`config.mk`:
```
export PLATFORM = asap7
export DESIGN_NAME = slow_queue_fir_reader
export DESIGN_NICKNAME = d
export VERILOG_FILES = /design/src/rtl/slow_queue_fir_reader.sv
export SDC_FILE = /design/constraint.sdc
export NUM_CORES = 1
export LEC_CHECK = 0
export BUFFER_PORTS_ARGS = -buffer_cell BUFx2_ASAP7_75t_R
export CAP_MARGIN = 20
export CORE_UTILIZATION = 27
export CORNER = TC
export CTS_CLUSTER_SIZE = 8
export DETAILED_ROUTE_END_ITERATION = 10
export SLEW_MARGIN = 10
export SYNTH_ARGS = -nofsm -noshare
export SYNTH_HDL_FRONTEND = slang
export SYNTH_SLANG_ARGS = --single-unit
```
`constraint.sdc`:
```
# times in ps, capacitances in fF
create_clock -name clk -period 3580 [get_ports clk]
set_input_delay 716 -clock clk [delete_from_list [all_inputs] [get_ports clk]]
set_output_delay 716 -clock clk [all_outputs]
set_load 2 [all_outputs]
```
`src/rtl/slow_queue_fir_reader.sv`:
```
// FIR consumer of the slow circular sample queue: multiplies each burst sample by a
// ROM coefficient, accumulates the burst and emits one saturated 16-bit result per burst.
module slow_queue_fir_reader #(
    parameter int N_TAPS = 1021,
    parameter int ADDR_W = 10,
    parameter int ACC_W  = 30
) (
    input  logic                     clk,
    input  logic                     rst_n,
    input  logic                     sequencing,
    input  logic signed [15:0]       smpl_in,
    output logic        [ADDR_W-1:0] coeff_addr,
    input  logic signed [15:0]       coeff,
    output logic signed [15:0]       filt_out,
    output logic                     filt_vld,
    output logic                     tap_err
);

    localparam int CNT_W = $clog2(N_TAPS + 2);
    localparam logic [ADDR_W-1:0] LAST_ADDR = ADDR_W'(N_TAPS - 1);
    localparam logic [CNT_W-1:0]  CNT_FULL  = CNT_W'(N_TAPS);
    localparam logic [CNT_W-1:0]  CNT_SAT   = CNT_W'(N_TAPS + 1);
    localparam logic signed [ACC_W-1:0] SAT_HI = ACC_W'(32767);
    localparam logic signed [ACC_W-1:0] SAT_LO = ACC_W'(-32768);

    typedef enum logic [1:0] {
        IDLE   = 2'd0,
        ACCUM  = 2'd1,
        FLUSH  = 2'd2,
        RESULT = 2'd3
    } state_t;

    state_t state;
    state_t state_nxt;

    // armed remembers that sequencing was low last cycle, so only a true rising edge
    // starts a burst; it resets low so a burst interrupted by reset stays ignored.
    logic                     armed;
    logic signed [15:0]       dly_smpl;
    logic signed [ACC_W-1:0]  acc;
    logic        [CNT_W-1:0]  tap_cnt;

    logic        [ADDR_W-1:0] addr_nxt;
    logic signed [15:0]       dly_nxt;
    logic signed [ACC_W-1:0]  acc_nxt;
    logic        [CNT_W-1:0]  cnt_nxt;
    logic signed [15:0]       out_nxt;
    logic                     vld_nxt;
    logic                     err_nxt;

    logic signed [31:0]       prod;
    logic signed [ACC_W-1:0]  term;
    logic signed [ACC_W-1:0]  acc_sum;
    logic signed [15:0]       acc_sat;
    logic                     start;

    assign start   = sequencing && armed;
    assign prod    = dly_smpl * coeff;
    assign term    = ACC_W'(prod >>> 15);
    assign acc_sum = acc + term;

    always_comb begin
        if (acc > SAT_HI) begin
            acc_sat = 16'sh7FFF;
        end else if (acc < SAT_LO) begin
            acc_sat = 16'sh8000;
        end else begin
            acc_sat = acc[15:0];
        end
    end

    always_ff @(posedge clk or negedge rst_n) begin
        if (!rst_n) begin
            state <= IDLE;
        end else begin
            state <= state_nxt;
        end
    end

    always_comb begin
        state_nxt = state;
        case (state)
            IDLE:    if (start) state_nxt = ACCUM;
            ACCUM:   if (!sequencing) state_nxt = FLUSH;
            FLUSH:   state_nxt = RESULT;
            RESULT:  state_nxt = IDLE;
            default: state_nxt = IDLE;
        endcase
    end

    // The sample delay register trails coeff_addr by one cycle, matching the ROM latency,
    // so the product formed in ACCUM always pairs sample i with coefficient i.
    always_comb begin
        addr_nxt = coeff_addr;
        dly_nxt  = dly_smpl;
        acc_nxt  = acc;
        cnt_nxt  = tap_cnt;
        out_nxt  = filt_out;
        vld_nxt  = 1'b0;
        err_nxt  = tap_err;
        case (state)
            IDLE: begin
                addr_nxt = '0;
                if (start) begin
                    acc_nxt  = '0;
                    err_nxt  = 1'b0;
                    dly_nxt  = smpl_in;
                    addr_nxt = ADDR_W'(1);
                    cnt_nxt  = CNT_W'(1);
                end
            end
            ACCUM: begin
                acc_nxt = acc_sum;
                if (sequencing) begin
                    dly_nxt  = smpl_in;
                    cnt_nxt  = (tap_cnt == CNT_SAT) ? tap_cnt : tap_cnt + CNT_W'(1);
                    addr_nxt = (coeff_addr == LAST_ADDR) ? coeff_addr
                                                         : coeff_addr + ADDR_W'(1);
                end
            end
            FLUSH: begin
                if (tap_cnt == CNT_FULL) begin
                    out_nxt = acc_sat;
                    vld_nxt = 1'b1;
                end else begin
                    err_nxt = 1'b1;
                end
                if (sequencing) err_nxt = 1'b1;
            end
            RESULT: begin
                addr_nxt = '0;
                if (sequencing) err_nxt = 1'b1;
            end
            default: begin
                addr_nxt = '0;
            end
        endcase
    end

    always_ff @(posedge clk or negedge rst_n) begin
        if (!rst_n) begin
            coeff_addr <= '0;
            dly_smpl   <= '0;
            acc        <= '0;
            tap_cnt    <= '0;
            filt_out   <= '0;
            filt_vld   <= 1'b0;
            tap_err    <= 1'b0;
            armed      <= 1'b0;
        end else begin
            coeff_addr <= addr_nxt;
            dly_smpl   <= dly_nxt;
            acc        <= acc_nxt;
            tap_cnt    <= cnt_nxt;
            filt_out   <= out_nxt;
            filt_vld   <= vld_nxt;
            tap_err    <= err_nxt;
            armed      <= !sequencing;
        end
    end

endmodule

```
==> results of run 1 <==
-- area by class of cell --
class                      count  area share (%)
timing repair buffer          65           1.977
tap                          271           3.257
clock buffer                  11          0.7511
clock inverter                 5          0.2884
inverter                     461           8.346
sequential                    87           13.59
tie                           87           1.568
multi-input combinational   1369           70.22
-- cells by family after synthesis --
logic type,Yosys count,synth area share (%)
flops,87,14.24
compound gates,311,15.62
fa+ha+maj,275,22.70
other cells,1,0.01889
simple gates,623,24.16
buf+inv,562,12.14
xor+xnor,160,11.12
-- Yosys cell counts (all sizes together) --
cell / number / area, sq um
OR2: 36 / 3.149
AND3: 65 / 5.686
NAND2: 86 / 7.523
INV: 461 / 20.25
OR3: 51 / 4.491
AND4: 22 / 2.245
AO22: 7 / 0.9623
TIEHI: 1 / 0.04374
FA: 226 / 46.13
AO21: 84 / 7.377
AOI22: 4 / 0.5832
NAND3: 3 / 0.4811
AO221: 6 / 0.8748
AND2: 267 / 23.36
MAJ: 49 / 6.430
BUF: 101 / 7.859
AO31: 3 / 0.6998
AO211: 8 / 1.866
AO32: 12 / 1.400
XOR2: 52 / 8.340
AOI21: 20 / 2.333
NOR3: 3 / 0.4811
AO222: 1 / 0.1750
DFFASRHQN: 87 / 32.98
AND5: 8 / 0.9331
AOI211: 6 / 1.050
OA21: 59 / 6.022
NOR2: 64 / 5.657
OR4: 13 / 1.341
OR5: 5 / 0.5832
OAI21: 57 / 6.648
OA211: 25 / 2.916
OAI22: 5 / 0.7290
OA22: 7 / 1.021
XNOR2: 108 / 17.41
AOI221: 2 / 0.4082
OA31: 5 / 1.094
-- flip-flops by register name (all words and copies together), names as in the netlist --
name	flops
filt_vld	1
tap_cnt	10
armed	1
coeff_addr	10
state	2
acc	30
dly_smpl	16
filt_out	16
tap_err	1
-- worst paths after layout --
check,from,end,depth (start not counted)
setup / recovery,coeff[7],acc[24],22
hold / removal,filt_out[2],filt_out[2],1
setup reg to reg,dly_smpl[15],acc[24],28
hold reg to reg,filt_out[2],filt_out[2],1
max in group asynchronous,rst_n,dly_smpl[0],2
min in group asynchronous,rst_n,filt_out[7],1
-- through the flow --
step | util, % | hold WS [ps] | setup WS (ps)
floorplan | - | 54.76 | 1809
global placement | 28.19 | 56.36 | 1737
detailed placement | 28.19 | 56.50 | 1723
CTS | 28.48 | 56.01 | 1793
global route | 28.48 | 57.40 | 1739
finish | 28.48 | 55.43 | 1778
-- cell usage in the layout (no fill, tap or decap), types with 6 or more instances in the layout --
| master | Yosys | final |
|---|---|---|
| NAND2x1 | 86 | 86 |
| OA211x2 | 25 | 25 |
| BUFx8 | 0 | 10 |
| XNOR2x2 | 102 | 102 |
| NOR2x1 | 63 | 63 |
| DFFASRHQNx1 | 87 | 87 |
| OA21x2 | 59 | 59 |
| OR4x1 | 12 | 12 |
| AO221x1 | 6 | 6 |
| MAJx2 | 49 | 49 |
| AO21x1 | 82 | 82 |
| AND2x2 | 267 | 267 |
| AOI211x1 | 6 | 6 |
| OA22x2 | 7 | 7 |
| AND3x1 | 65 | 65 |
| AO211x2 | 8 | 8 |
| OR3x1 | 49 | 49 |
| AND4x1 | 22 | 22 |
| AOI21x1 | 20 | 20 |
| BUFx2 | 87 | 62 |
| INVx1 | 458 | 458 |
| FAx1 | 226 | 226 |
| OR2x2 | 36 | 36 |
| AND5x1 | 8 | 8 |
| XOR2x2 | 52 | 52 |
| AO32x1 | 12 | 12 |
| OAI21x1 | 57 | 57 |
| XNOR2x1 | 6 | 6 |
| TIEHIx1 | 1 | 87 |
-- metal layers --
layer / up-vias / wire (um) / part of all wire [%]
M2: 9168 / 2015 / 41
M5: 0 / 92 / 1.9
M1: 5784 / - / -
M4: 61 / 354 / 7.2
M7: - / 0 / 0
M6: 0 / 0 / 0
M3: 741 / 2449 / 50
==> results.json, run 1 <==
{
  "rows": 108,
  "instances_no_fill": 2356,
  "fillers": 4149,
  "clkLatencyLatePin_ps": 62,
  "top_usage_layer": "M2",
  "finalSetupTns_ps": 0,
  "grt_usage_pct": 6.254,
  "viasPerCell": 6.687,
  "clk_pin_slew_ps": 18,
  "stdcell_area_sq_um": 242.7,
  "cp_top_family": "adder cells",
  "die_w_um": 31.28,
  "netlist_instances": 2019,
  "clock_sinks": 87,
  "worst_pin_slew_ps": 243.2,
  "maxSlewHeadroom_pct": 23.99,
  "worstPathRequired_ps": 3623,
  "clockBufferDepth": 2,
  "grt_first_pass_wirelength_um": 7827,
  "regArea_sq_um": 32.98,
  "route.detailed.drc": 0,
  "synth_cell_types": 47,
  "multi_input_area_sq_um": 170.4,
  "core_sq_um": 851.9,
  "die_y_um": 31.28,
  "cts_tree": "built",
  "synth-seq-cells": 87,
  "worstPathCellList": "BUFx2 > XNOR2x2 > XNOR2x2 > NAND2x1 > FAx1 > FAx1 > FAx1 > FAx1 > INVx1 > FAx1 > MAJx2 > INVx1 > MAJx2 > AO21x1 > XOR2x2 > NOR2x1 > AO32x1 > OA211x2 > OAI21x1 > AND3x1 > OA21x2 > OA22x2",
  "max_freq_mhz": 554.9,
  "path_buf_inv": 3,
  "cpPeakStageDelay_ps": 135,
  "vias": 15750,
  "postRouteAntennaNets": 0,
  "crit_fanout": 41,
  "start_util_pct": 27.18,
  "period_share_pct": 50.34,
  "hold_violations": 0,
  "h-tree-depth": 3,
  "cts_root_buffer": "BUFx8",
  "crit_slowest_cell": "FAx1",
  "boundaryPins": 63,
  "drv_cap": 0,
  "drive_gt1_share_pct": 33.91,
  "startpoint_type": "primary input",
  "cts_setup_buffers": 0,
  "gr-usage-m3_pct": 12.63,
  "skew_ps": 5.050,
  "hpwl_um": 3955,
  "drt_iter0_markers": 397,
  "wirelength_um": 4912,
  "end_kind": "flip-flop",
  "critPathKind": "in -> reg",
  "syn_avg_cell_area_sq_um": 0.1147,
  "place_inst": 2340,
  "grt_use_m2_pct": 15.52,
  "post-route-min-period_ps": 1802,
  "ys_seq_area_share_pct": 14.24,
  "synthToLayoutAreaGrowth_pct": 4.805,
  "hold_class": "reg -> reg",
  "avgRoutedWirePerCell_um": 2.085,
  "crit_path_frequent_cell": "FAx1",
  "grt_pass1_vias": 14870,
  "status": "finished, final reports clean",
  "ys.warnings.count": 1,
  "grt_setup_unrepaired": "no",
  "cts_resized": 0,
  "die_area_sq_um": 978.6,
  "r2r_setup_slack_ps": 2308,
  "worstPathArrival_ps": 1845,
  "io_buffers": 62,
  "grt.overflow.total": 0,
  "setup_viol": 0,
  "slew_viol_final": 0,
  "dr.pass1.iters": 4,
  "cts_inserted_buffers": 9,
  "grt_max_degree": 62,
  "cts.hold.buffers_added": 0,
  "placed_area_sq_um": 240.1,
  "syn-cell-area_sq_um": 231.5,
  "antenna_cells": 0,
  "grtUsagem4_pct": 1.160,
  "place.gp.congestion": 0.5723,
  "nets": 2341
}
Power of run 1 is not shown: default switching activity piles up to over one toggle a cycle in this logic, so the estimate is an artifact.
==> run 2, diff against run 1 <==
==> constraint.sdc (replaced) <==
# times in ps, capacitances in fF
create_clock -name clk -period 1690 [get_ports clk]
set_input_delay 338 -clock clk [delete_from_list [all_inputs] [get_ports clk]]
set_output_delay 338 -clock clk [all_outputs]
set_load 2 [all_outputs]
==> run 2 against run 1 <==
Final cell count hardly changed. Global-route usage is 0.051 points higher. Flip-flop and latch count did not move. First-iteration DRC count up 1.3%. Setup slack got worse by 1500 ps. Wire length is 0.20% lower. Register-to-register slack got worse by 1900 ps.
==> results.json, run 2 (synthesized netlist as in run 1, its figures left out) <==
{
  "boundaryPins": 63,
  "layout.cells.most_common_list": "INVx1 (458), AND2x2 (267), FAx1 (226)",
  "skew_ps": 4.641,
  "grt.overflow.total": 0,
  "cts_root_buffer": "BUFx8",
  "grt_usage_pct": 6.304,
  "fillers": 4132,
  "hold_class": "reg -> reg",
  "clk_pin_slew_ps": 18,
  "nets": 2341,
  "die_area_sq_um": 978.6,
  "vias": 15720,
  "cts_setup_buffers": 0,
  "hold_violations": 0,
  "io_buffers": 62,
  "crit_fanout": 41,
  "grt_setup_unrepaired": "no",
  "drt_iter0_markers": 402,
  "cts_resized": 0,
  "worstPathRequired_ps": 1732,
  "rows": 108,
  "drv_cap": 0,
  "largest_reg_flops": 30,
  "critPathKind": "in -> reg",
  "slew_viol_final": 0,
  "worst_pin_slew_ps": 230.4,
  "top_register": "acc",
  "clock_sinks": 87,
  "core_sq_um": 851.9,
  "cts_tree": "built",
  "drive_gt1_share_pct": 33.88,
  "start_util_pct": 27.18,
  "end_kind": "flip-flop",
  "setup_viol": 0,
  "maxSlewHeadroom_pct": 28.01,
  "cts_inserted_buffers": 9,
  "worstPathArrival_ps": 1459,
  "grt_pass1_vias": 15020,
  "postRouteAntennaNets": 0,
  "post-route-min-period_ps": 1417,
  "die_y_um": 31.28,
  "grt_max_degree": 62,
  "route.detailed.drc": 0,
  "clockBufferDepth": 2,
  "grt_first_pass_wirelength_um": 7891,
  "finalSetupTns_ps": 0,
  "mostFrequentLayoutCell": "INVx1",
  "h-tree-depth": 3,
  "dr.pass1.iters": 4,
  "viasPerCell": 6.676,
  "wirelength_um": 4902,
  "status": "finished, final reports clean",
  "synthToLayoutAreaGrowth_pct": 4.786,
  "antenna_cells": 0,
  "startpoint_type": "primary input",
  "die_w_um": 31.28,
  "max_freq_mhz": 705.6,
  "cts.hold.buffers_added": 0,
  "place.gp.congestion": 0.5729,
  "hpwl_um": 3967,
  "reg_top3": "acc x30, dly_smpl x16, filt_out x16",
  "avgRoutedWirePerCell_um": 2.082,
  "period_share_pct": 83.86,
  "clkLatencyLatePin_ps": 61
}
-- run 2: cell type report --
class                           instances  area (sq um)  area share (%)
Clock buffer                           10         1.779          0.7332
Clock inverter                          5        0.6998          0.2885
Inverter                              461         20.25           8.347
Multi-Input combinational cell       1369         170.4           70.23
Sequential cell                        87         32.98           13.59
Tap cell                              271         7.902           3.257
Tie cell                               87         3.805           1.569
Timing Repair Buffer                   65         4.797           1.977
-- run 2: final timing paths --
path                              start      endpoint  slack [ps]  depth (start not counted)
hold / removal              filt_out[0]   filt_out[0]          55                          1
setup / recovery               coeff[7]       acc[24]         273                         22
min in group asynchronous         rst_n  filt_out[13]         281                          1
hold reg to reg             filt_out[0]   filt_out[0]          55                          1
max in group asynchronous         rst_n   dly_smpl[0]        1265                          2
setup reg to reg           dly_smpl[15]       acc[24]         414                         28
-- run 2: routing by layer --
metal / track usage (%) / wire, um
M2: 15.49 / 2010
M3: 12.76 / 2460
M4: 1.294 / 332
M5: 1.090 / 97
M6: 0 / 0
M7: 0 / 0
-- run 2: per-stage QoR --
step | instances | setup WS, ps | hold WS, ps | area (sq um) | util, %
final | 2355 | 272.7 | 55.49 | 242.6 | 28.48
after global routing | 2355 | 223.8 | 57.89 | 242.6 | 28.48
after CTS | 2355 | 280.6 | 56.36 | 242.6 | 28.48
after detailed placement | 2340 | 211.3 | 56.87 | 240.1 | 28.19
after global placement | 2340 | 224.3 | 56.30 | 240.1 | 28.19
after floorplan | 2105 | 297.0 | 54.76 | 235.3 | -
-- run 2: worst max-delay path, cell delays in order --
cell and delay [ps]:
BUFx2 45, XNOR2x2 44, XNOR2x2 37, NAND2x1 19, FAx1 117, FAx1 136, FAx1 85, FAx1 67
INVx1 22, FAx1 104, MAJx2 48, INVx1 9, MAJx2 27, AO21x1 29, XOR2x2 98, NOR2x1 25
AO32x1 49, OA211x2 46, OAI21x1 15, AND3x1 35, OA21x2 24, OA22x2 22
Power of run 2 is left out for the same reason.
==> run 3, diff against run 2 <==
--- a/config.mk
+++ b/config.mk
@@ -5,6 +5,7 @@
 export SDC_FILE = /design/constraint.sdc
 export NUM_CORES = 1
 export LEC_CHECK = 0
+export ABC_AREA = 1
 export BUFFER_PORTS_ARGS = -buffer_cell BUFx2_ASAP7_75t_R
 export CAP_MARGIN = 20
 export CORE_UTILIZATION = 27
==> constraint.sdc (replaced) <==
# times in ps, capacitances in fF
create_clock -name clk -period 1380 [get_ports clk]
set_input_delay 276 -clock clk [delete_from_list [all_inputs] [get_ports clk]]
set_output_delay 276 -clock clk [all_outputs]
set_load 2 [all_outputs]
==> run 3 against run 2 <==
Worst hold slack better by 2.8 ps. Core utilization is 0.56 points higher. First-iteration DRC count is 6.0% higher. Final cell count is 8.5% higher. Wire length is 0.31% lower. Setup slack worse by 140 ps. Cell area is 4.2% higher. Sequential share of layout area is 0.55 points lower. Non-clock buffer count is 21 higher. Synthesized cell count is 7.4% higher. Global-route usage is 0.18 points lower.
==> results.json, run 3 <==
{
  "h-tree-depth": 3,
  "cts_inserted_buffers": 9,
  "maxSlewHeadroom_pct": 30.62,
  "synth_top_area_cell": "FAx1",
  "core_sq_um": 870.9,
  "dr.pass1.iters": 4,
  "pre_cts_ws_ps": 62.15,
  "synthToLayoutAreaGrowth_pct": 6.646,
  "endpoint": "acc[28]",
  "hold_class": "reg -> reg",
  "layout.cells.most_common_list": "INVx1 (559), NOR2x1 (352), FAx1 (226)",
  "critPathLaunch": "coeff[1]",
  "dr_wl_m4_um": 499,
  "place.gp.congestion": 0.5876,
  "grt_usage_pct": 6.124,
  "max_freq_mhz": 803.0,
  "rows": 109,
  "m2_length_um": 2007,
  "viasPerCell": 6.351,
  "fillers": 4108,
  "mostFrequentLayoutCell": "INVx1",
  "cts.hold.buffers_added": 0,
  "grt_first_pass_wirelength_um": 7909,
  "cts_tree": "built",
  "wl_m3_um": 2317,
  "drive_gt1_share_pct": 17.87,
  "ys_seq_area_share_pct": 13.91,
  "worstPathRequired_ps": 1424,
  "start_util_pct": 27.23,
  "grt.overflow.total": 0,
  "critPathKind": "in -> reg",
  "die_area_sq_um": 1001,
  "cts_resized": 0,
  "io_buffers": 62,
  "clockBufferDepth": 2,
  "ys_top_cells_by_count": "INVx1 (559), NOR2x1 (352), FAx1 (226)",
  "r2r_setup_slack_ps": 245,
  "crit_path_frequent_cell": "INVx1",
  "cts_setup_buffers": 0,
  "drv_cap": 0,
  "yosysMostFrequentCell": "INVx1",
  "cpPeakStageDelay_ps": 88,
  "synth-seq-cells": 87,
  "ys_top_cells_by_area": "FAx1 (19%), DFFASRHQNx1 (14%), NOR2x1 (13%)",
  "nets": 2539,
  "startpoint_type": "primary input",
  "grt_max_degree": 47,
  "postRouteAntennaNets": 0,
  "r2r_end": "acc[28]",
  "boundaryPins": 63,
  "grt_setup_unrepaired": "no",
  "async_flop_share_pct": 100.0,
  "worst_pin_slew_ps": 222.0,
  "largest_reg_flops": 30,
  "syn-cell-area_sq_um": 237.1,
  "die_y_um": 31.64,
  "clock_sinks": 87,
  "hpwl_um": 4216,
  "clkLatencyLatePin_ps": 65,
  "status": "finished, final reports clean",
  "vias": 16230,
  "end_kind": "flip-flop",
  "cts_root_buffer": "BUFx8",
  "dr.max_layer_used": "M5",
  "ys.warnings.count": 1,
  "period_share_pct": 90.24,
  "setup_viol": 0,
  "grt_pass1_vias": 15130,
  "avgRoutedWirePerCell_um": 1.912,
  "synth_flop_cell": "DFFASRHQNx1",
  "slew_viol_final": 0,
  "die_w_um": 31.64,
  "clk_pin_slew_ps": 21,
  "crit_fanout": 13,
  "route.detailed.drc": 0,
  "drt_iter0_markers": 426,
  "syn_avg_cell_area_sq_um": 0.1094,
  "reg2regPathDepth": 30,
  "post-route-min-period_ps": 1245,
  "worstPathArrival_ps": 1289,
  "synth_top_area_share_pct": 19.45,
  "layout_setup_ws_ps": 134.7,
  "reg_top3": "acc x30, dly_smpl x16, filt_out x16",
  "synth_cell_types": 40,
  "top_register": "acc",
  "skew_ps": 8.203,
  "crit_slowest_cell": "FAx1",
  "netlist_instances": 2168,
  "hold_violations": 0,
  "antenna_cells": 0,
  "wirelength_um": 4887,
  "rr_startpoint": "dly_smpl[15]",
  "finalSetupTns_ps": 0
}
[run 3: cell count changes after synthesis, moves of 30 or more]
cell / previous run / this run
AND2x2: 267 / 107
AND3x1: 65 / 31
AOI21x1: 20 / 82
INVx1: 458 / 559
MAJx2: 49 / 10
NAND2x1: 86 / 149
NOR2x1: 63 / 352
OA21x2: 59 / 15
OAI21x1: 57 / 108
OR2x2: 36 / 6
OR3x1: 49 / 8
XNOR2x2: 102 / 23
XOR2x2: 52 / 115
[run 3: layer usage]
metal	up-vias	track usage, %
M1	6085	-
M2	9301	15.24
M3	792	11.76
M4	56	2.050
M5	0	0.8026
M6	0	0
M7	-	0
[run 3: worst min path at each step]
stage	from	end	slack, ps	cells past startpoint
finish	coeff_addr[3]	coeff_addr[3]	58	1
CTS	coeff_addr[3]	coeff_addr[3]	58	1
detailed placement	coeff_addr[3]	coeff_addr[3]	58	1
floorplan	coeff_addr[3]	coeff_addr[3]	56	1
global placement	coeff_addr[3]	coeff_addr[3]	58	1
global route	coeff_addr[3]	coeff_addr[3]	59	1
[run 3: area by class of cell]
cell class,count,area [sq um],area share [%]
flip-flops and latches,87,32.98,13.04
clock buffers,9,1.575,0.6226
repair buffers,86,6.634,2.623
clock inverters,7,1.268,0.5016
well taps,273,7.961,3.148
tie cells,87,3.805,1.505
multi-input cells,1434,173.4,68.55
inverters,573,25.33,10.01
[run 3: per-stage QoR]
step / cells / hold WS [ps] / instance area, sq um / utilization (%)
final: 2556 / 58.31 / 252.9 / 29.04
after global routing: 2556 / 58.75 / 252.9 / 29.04
after CTS: 2556 / 57.58 / 252.9 / 29.04
after detailed placement: 2540 / 58.03 / 250.1 / 28.71
after global placement: 2540 / 58.45 / 250.1 / 28.71
after floorplan: 2254 / 56.02 / 240.9 / -
[run 3: cell families after synthesis]
logic type / Yosys count / share of synthesized area, %
AND/OR/NAND/NOR: 704 / 27.12
flip-flops: 87 / 13.91
AO/OA/AOI/OAI: 354 / 16.50
buffers and inverters: 646 / 12.97
XOR/XNOR: 140 / 9.480
adder cells (fa/ha/maj): 236 / 20.01
other: 1 / 0.01844
[run 3: worst max-delay path, delay by kind of cell]
family | cells | cell delay, ps
AO/OA/AOI/OAI | 9 | 208
buffers and inverters | 9 | 209
XOR/XNOR | 2 | 98
AND/OR/NAND/NOR | 6 | 162
adder cells (fa/ha/maj) | 6 | 324
Power of run 3 is left out for the same reason.
